[config.mk]
export PLATFORM = asap7
export DESIGN_NAME = if_id_buf
export DESIGN_NICKNAME = d
export VERILOG_FILES = /design/src/rtl/cpu_pkg.sv /design/src/rtl/fifo_ctrl.sv /design/src/rtl/if_id_buf.sv
export SDC_FILE = /design/constraint.sdc
export NUM_CORES = 1
export LEC_CHECK = 0
export CORE_ASPECT_RATIO = 0.5
export CORE_UTILIZATION = 35
export CORNER = TC
export DETAILED_ROUTE_END_ITERATION = 8
export DONT_BUFFER_PORTS = 1
export GPL_ROUTABILITY_DRIVEN = 0
export HOLD_SLACK_MARGIN = 10.0
export PLACE_DENSITY = 0.58
export SETUP_SLACK_MARGIN = 10.0
export SLEW_MARGIN = 20
export SYNTH_ARGS = -nofsm -noshare
export SYNTH_HDL_FRONTEND = slang
export SYNTH_SLANG_ARGS = --single-unit
[constraint.sdc]
# times in ps, capacitances in fF
create_clock -name clk -period 330 [get_ports clk]
set_clock_uncertainty 15 [all_clocks]
set_input_delay 33 -clock clk [delete_from_list [all_inputs] [get_ports clk]]
set_output_delay 33 -clock clk [all_outputs]
set_load 0.5 [all_outputs]
[src/rtl/cpu_pkg.sv]
// Shared miniRV core definitions: datapath width, canonical NOP and the
// fetch->decode payload record reused by the stage buffers.
package cpu_pkg;

    localparam int XLEN = 32;

    // addi x0, x0, 0
    localparam logic [XLEN-1:0] NOP_INST = 32'h0000_0013;

    typedef struct packed {
        logic [XLEN-1:0] pc;
        logic [XLEN-1:0] inst;
        logic [XLEN-1:0] pc4;
    } if_id_t;

endpackage

[src/rtl/fifo_ctrl.sv]
// Pointer/count bookkeeping for a small power-of-two FIFO with a
// synchronous flush that wins over both push and pop.
module fifo_ctrl #(
    parameter  int DEPTH = 2,
    localparam int AW    = $clog2(DEPTH),
    localparam int CW    = AW + 1
) (
    input  logic          clk,
    input  logic          rst,
    input  logic          push_req,
    input  logic          pop_req,
    input  logic          flush,
    output logic          push,
    output logic          pop,
    output logic [AW-1:0] wr_ptr,
    output logic [AW-1:0] rd_ptr,
    output logic [CW-1:0] count,
    output logic          full,
    output logic          empty
);

    logic [AW-1:0] wr_ptr_q, wr_ptr_d;
    logic [AW-1:0] rd_ptr_q, rd_ptr_d;
    logic [CW-1:0] count_q, count_d;

    assign full   = (count_q == CW'(DEPTH));
    assign empty  = (count_q == '0);
    assign push   = push_req && !full && !flush;
    assign pop    = pop_req && !empty && !flush;
    assign wr_ptr = wr_ptr_q;
    assign rd_ptr = rd_ptr_q;
    assign count  = count_q;

    // Pointers wrap naturally because DEPTH is a power of two.
    always_comb begin
        wr_ptr_d = wr_ptr_q;
        rd_ptr_d = rd_ptr_q;
        count_d  = count_q;
        if (flush) begin
            wr_ptr_d = '0;
            rd_ptr_d = '0;
            count_d  = '0;
        end else begin
            if (push) wr_ptr_d = wr_ptr_q + AW'(1);
            if (pop)  rd_ptr_d = rd_ptr_q + AW'(1);
            if (push && !pop)      count_d = count_q + CW'(1);
            else if (pop && !push) count_d = count_q - CW'(1);
        end
    end

    always_ff @(posedge clk or negedge rst) begin
        if (!rst) begin
            wr_ptr_q <= '0;
            rd_ptr_q <= '0;
            count_q  <= '0;
        end else begin
            wr_ptr_q <= wr_ptr_d;
            rd_ptr_q <= rd_ptr_d;
            count_q  <= count_d;
        end
    end

endmodule

[src/rtl/if_id_buf.sv]
// Fetch->decode decoupling FIFO: registered payload storage with a
// combinational head read, valid/ready on both sides, flush on redirect.
module if_id_buf
    import cpu_pkg::*;
#(
    parameter  int              DEPTH    = 2,
    parameter  logic [XLEN-1:0] NOP_INST = cpu_pkg::NOP_INST,
    localparam int              AW       = $clog2(DEPTH),
    localparam int              CW       = AW + 1
) (
    input  logic            clk,
    input  logic            rst,
    input  logic            if_valid,
    input  logic [XLEN-1:0] if_pc,
    input  logic [XLEN-1:0] if_inst,
    input  logic [XLEN-1:0] if_pc4,
    output logic            if_ready,
    input  logic            flush,
    output logic            id_valid,
    output logic [XLEN-1:0] id_pc,
    output logic [XLEN-1:0] id_inst,
    output logic [XLEN-1:0] id_pc4,
    input  logic            id_ready,
    output logic [CW-1:0]   occupancy
);

    logic          push, pop, full, empty;
    logic [AW-1:0] wr_ptr, rd_ptr;
    if_id_t        mem_q [DEPTH];
    if_id_t        head;

    fifo_ctrl #(.DEPTH(DEPTH)) u_ctrl (
        .clk      (clk),
        .rst      (rst),
        .push_req (if_valid),
        .pop_req  (id_ready),
        .flush    (flush),
        .push     (push),
        .pop      (pop),
        .wr_ptr   (wr_ptr),
        .rd_ptr   (rd_ptr),
        .count    (occupancy),
        .full     (full),
        .empty    (empty)
    );

    // Fullness alone gates fetch, so a same-cycle pop never frees a slot.
    assign if_ready = !full && rst;
    assign id_valid = !empty && !flush;

    // Storage is intentionally not reset; only the pointers define validity.
    always_ff @(posedge clk) begin
        if (push) mem_q[wr_ptr] <= '{pc: if_pc, inst: if_inst, pc4: if_pc4};
    end

    always_comb begin
        head    = mem_q[rd_ptr];
        id_pc   = '0;
        id_inst = NOP_INST;
        id_pc4  = '0;
        if (id_valid) begin
            id_pc   = head.pc;
            id_inst = head.inst;
            id_pc4  = head.pc4;
        end
    end

endmodule
# Word level (Yosys, flattened, before mapping)
# Memories as Yosys holds them, arrays and structs flattened.
# Index checks and enable logic that the tools add are counted.
[word_totals] output_inout_bits=100 reg_bits=4 memories=1 ram_bits=192 wordCells=38
[classes] n_eq_ne=1 n_mux=12 n_reduce_logical=17 add_sub_neg=4
[mem_list] name="mem_q" depth=2 word_bits=96 read_ports=1 rd_clocked_by_memory_dff=0 write_ports=1 line="if_id_buf.sv:29" source="if_id_t mem_q [DEPTH];"
[ops] op="32-bit 2-to-1 mux" count=3
[ops] op="1-bit logical AND" count=8
[ops] op="1-bit 2-to-1 mux" count=6
[ops] op="2-bit 2-to-1 mux" count=3
[ops] op="1-bit logical NOT" count=5
[ops] op="2-bit nonzero test" count=2
[ops] op="3-bit nonzero test" count=1
[ops] op="1-bit adder, second input constant" count=2
[ops] op="2-bit by 1-bit adder with 2-bit output, second input constant" count=1
[ops] op="2-bit equality test, second input constant" count=1
[ops] op="2-bit logical NOT" count=1
[ops] op="2-bit by 1-bit subtractor with 2-bit output, second input constant" count=1

# Logic depth before layout (Yosys ltp)
[depth] depth_word=9 depth_mapped=7 depth_no_buf=4

# Modules after synthesis
# From an unflattened synthesis, not the netlist that was laid out.
[unflattened] hier_cells=991 area_unflattened_um2=125.461
[by_module_without_submodules] module="if_id_buf" instances=1 cells_each=957 area_each_um2=121.043
[by_module_without_submodules] module="fifo_ctrl" instances=1 cells_each=34 area_each_um2=4.418

# Worst setup path after synthesis
# Ideal clock, no wire load.
[synth_path] path_type="reg-to-output" start="reg u_ctrl.count_q[1] (netlist: u_ctrl.count[1])" end="out id_pc4[10]" path_stages_with_launch=6 slack_ps=68.0 required_time_ps=282.0 n_path_buf=2 arrival_ps=214.0 cell_sequence="DFFASRHQNx1 > INVx2 > OA21x2 > BUFx3 > BUFx3 > OA211x2"
[synth_between] elab_chain_cells=4
[synth_lines] element="from (decl)" line="fifo_ctrl.sv:24" source="logic [CW-1:0] count_q, count_d;"
[synth_lines] element="from (signal assigned)" line="fifo_ctrl.sv:59" source="count_q <= count_d;"
[synth_lines] element="2-bit logical NOT" line="fifo_ctrl.sv:27" source="assign empty = (count_q == '0);"
[synth_lines] element="1-bit logical NOT" line="if_id_buf.sv:49" source="assign id_valid = !empty && !flush;"
[synth_lines] element="1-bit logical AND" line="if_id_buf.sv:49"
[synth_lines] element="via id_valid" line="if_id_buf.sv:19" source="output logic id_valid,"
[synth_lines] element="32-bit 2-to-1 mux" line="if_id_buf.sv:61" source="if (id_valid) begin"
[synth_lines] element="to (decl)" line="if_id_buf.sv:22" source="output logic [XLEN-1:0] id_pc4,"
# The timed path passes the listed nets, and every way through them passes these cells.

# Final worst setup path
[layout_path] start="reg u_ctrl.count_q[0] (netlist: u_ctrl.count[0])" end="out id_inst[3]"
[layout_between] elab_chain_cells=4
[layout_lines] element="2-bit logical NOT" line="fifo_ctrl.sv:27"
[layout_lines] element="1-bit logical NOT" line="if_id_buf.sv:49"
[layout_lines] element="1-bit logical AND" line="if_id_buf.sv:49"
[layout_lines] element="32-bit 2-to-1 mux" line="if_id_buf.sv:61"
[layout_lines] element="to (decl)" line="if_id_buf.sv:21" source="output logic [XLEN-1:0] id_inst,"
# No other way between the ends.

==> reports/metrics.csv <==
stage,metric,value,unit
status,failing checks,"negative hold slack, negative setup slack",
global_route,M3 GRT Util,18.5,%
placement,placed cell areas,129,um^2
pwr,Comb pwr share,26.8,%
pwr,Pwr Density,14500,nW/um^2
clock_network,clock transition at the registers of the reported paths,16,ps
floorplanning,row count,50,
placement,port bufs,0,
synth,post-synthesis cell area,131,um^2
layout,fin nets,1554,
timing,Fin Hold WS,-22.4,ps
job,MaxCap Viol Count,0,
pwr,Switching Share,28.1,%
timing,fin crit share,103,%
synth,top cell type's share of synthesized area,42.7,%
floorplanning,Initial Util,35.6,%
global_route,GR Overflow Total,0,
synth,top_reg_cell synth,DFFHQNx1,
synth,synth unique cells,25,
layout,filler-free cell count of the finished design,1592,
critical_path,largest fanout on the critical path,15,
critical_path,worst endpoint data arrival time,292,ps
critical_path,Setup crit end,id_inst[3],
routing,WL final,3.53,mm
layout,Fillers,1810,
floorplanning,die footprint,461,um^2
timing,endpoints failing setup,93,
layout,layout cell share with drive strength beyond 1,51.4,%
routing,Detail Route Antenna Nets,0,
clock_network,CTS buffer count,17,
layout,register area,57.5,um^2
timing,Fin. Hold Viols,5,
synth,commonest cells in the netlist,"192 x DFFHQNx1, 117 x AO21x1, 100 x INVx1",
layout,Finished Cell Area,177,um^2
floorplanning,core area,369,um^2
synth,sequential share of the synthesized area,43.8,%
floorplanning,die width,29.4,um
timing,f_max,2940,MHz
global_route,M4 Use GR,2.43,%
timing,Final Slew Violations,0,
synth,number of synthesized register bits,196,
synth,fraction of registers with async set/reset,2.04,%
pwr,Reg power frac,43.4,%
pwr,Lkg Pwr,163,nW
global_route,Global Route Usage Sum,8.65,%
layout,area occupied by multi-input gates,59.8,um^2
layout,area grow syn2layout,34.7,%
routing,WL/cell,2.22,um
critical_path,R2R depth,6,
clock_network,clock buffer depth,2,
timing,setup TNS,-439,ps
pwr,Final Total Pwr,2.56,mW
floorplanning,Die Ht,15.7,um
synth,most common cell in the netlist,DFFHQNx1,
synth,"top cells by area, synth","DFFHQNx1 43%, AOI21x1 8.6%, OA211x2 8.5%, AO21x1 7.8%, AND3x1 6.5%",
global_route,GR peak layer,M3,
global_route,number of global-route vias before repair,9707,
critical_path,CP startpoint,u_ctrl.count[0],
global_route,largest net degree at the start of global routing,69,
timing,fin crit period,340,ps
timing,Slew headroom,49.3,%
hold_path,Min-Delay Path Class,primary input to flop,
timing,actual slew at the worst max-slew pin,162,ps
critical_path,Critical Path End Type,output port,
placement,DP Cell Count,1049,
placement,DPL Wire Length,1.92,mm
routing,Remaining DRCs,0,
layout,Antenna Cells,0,
critical_path,Reg2Reg Launch Point,u_ctrl.count[1],
floorplanning,IO Pins,201,
critical_path,nature of the critical path startpoint,flop,
pwr,Net Sw Power,0.717,mW
clock_network,CTS tree,done,
pwr,VDD IR max,6160,uV
clock_network,htree depth,4,
critical_path,worst reg2reg setup slack,14,ps
routing,Starting DRT DRC Count,254,
critical_path,R2R Path End,mem_q[0][50],
timing,RSZ-0062 raised after global routing,yes,
pwr,Int Power,1.84,mW
synth,"area leader, netlist",DFFHQNx1,
synth,syn avg cell area,0.132,um^2
routing,vias per cell,7.02,
synth,YS warnings,1,
critical_path,WS Path Type,flop to output port,
clock_network,clk root buf,BUFx8,
placement,DP Worst Slack,40.5,ps
routing,Pre-antenna DRT Iters,4,
routing,detailed-route via count,11200,
clock_network,Clock Latency Late Sink,80,ps
critical_path,Worst Path Required,282,ps
global_route,first-pass GRT wire length,5.03,mm
layout,Layout Utilization,47.9,%
status,status,"finished, violations left",
synth,Post-Syn Instances,995,
clock_network,CTS Sinks,196,
pwr,Clock Power Share,29.8,%
global_route,GRT M2 Usage,17.5,%
timing,final worst setup slack,-9.75,ps
==> logic make-up after synthesis <==
| family | Yosys count | share of synthesized area (%) |
|---|---|---|
| compound gates | 393 | 31.4 |
| flops | 196 | 43.8 |
| other cells | 1 | 0.0333 |
| xor+xnor | 1 | 0.122 |
| buf+inv | 197 | 10.7 |
| simple gates | 207 | 13.9 |
==> layer usage <==
| metal | vias up | wire [um] | part of all wire (%) |
|---|---|---|---|
| M1 | 4301 | - | - |
| M2 | 5926 | 1180 | 33 |
| M3 | 727 | 1860 | 53 |
| M4 | 226 | 306 | 8.7 |
| M5 | 0 | 183 | 5.2 |
| M6 | 0 | 0 | 0 |
| M7 | - | 0 | 0 |
==> worst max-delay path: stages (launching register included) <==
cell	delay (ps)
DFFASRHQNx1	67
INVx3	18
OA21x2	33
BUFx6f	24
BUFx12f	20
OA211x2	41
==> area by class of cell <==
| type | instances | area share (%) |
|---|---|---|
| flip-flops and latches | 196 | 32.5 |
| clock inverters | 9 | 0.866 |
| tie cells | 4 | 0.0989 |
| clock buffers | 23 | 3.83 |
| inverters | 103 | 2.60 |
| repair buffers | 530 | 24.2 |
| multi-input cells | 601 | 33.8 |
| well taps | 126 | 2.08 |
==> flip-flops by register name, indices dropped and copies added, names as in the netlist <==
register,count
mem_q,192
u_ctrl.count,2
u_ctrl.rd_ptr,1
u_ctrl.wr_ptr,1
==> cell usage in the layout, fill, tap and decap left out, types with 3 or more instances in the layout <==
cell type / synthesis / layout
AO21x2: 80 / 80
INVx5: 0 / 3
INVx1: 100 / 99
OA211x2: 96 / 96
BUFx3: 10 / 9
AND2x2: 5 / 3
BUFx10: 0 / 5
CKINVDCx5p33: 0 / 3
AND3x1: 98 / 98
OA21x2: 3 / 3
BUFx24: 0 / 3
AO21x1: 117 / 117
DFFHQNx1: 192 / 192
BUFx16f: 0 / 19
BUFx6f: 16 / 15
INVx3: 1 / 4
AOI21x1: 97 / 97
DFFASRHQNx1: 4 / 4
BUFx12f: 6 / 6
NAND2x1: 98 / 97
AND2x4: 1 / 3
TIEHIx1: 1 / 4
BUFx2: 57 / 491
==> worst min-delay path by stage <==
| stage | cells past startpoint | endpoint | start |
|---|---|---|---|
| 6_report | 3 | mem_q[1][61] | if_inst[29] |
| 5_1_grt | 3 | mem_q[1][61] | if_inst[29] |
| 2_1_floorplan | 0 | u_ctrl.count[0] | rst |
| 4_1_cts | 2 | mem_q[0][68] | if_pc[4] |
| 3_3_place_gp | 0 | u_ctrl.count[0] | rst |
| 3_5_place_dp | 0 | u_ctrl.count[0] | rst |
==> power by group through the flow <==
stage	sequential (mW)	combinational [mW]	clock (mW)
global route	1.12	0.719	0.789
CTS	1.11	0.613	0.768
finish	1.11	0.684	0.763
detailed placement	1.13	0.496	0
global placement	1.13	0.489	0
floorplan	1.12	0.463	0
==> repair_timing <==
action / 4_1_cts / 5_1_grt
gates resized for setup: 20 / 6
hold endpoints to repair: 200 / 177
setup buffers: 10 / 3
setup endpoints to repair: 97 / 97
gates cloned: 7 / 2
pin swaps: 4 / 6
hold buffers: 222 / 268
Power figures use the tool's default switching activity.
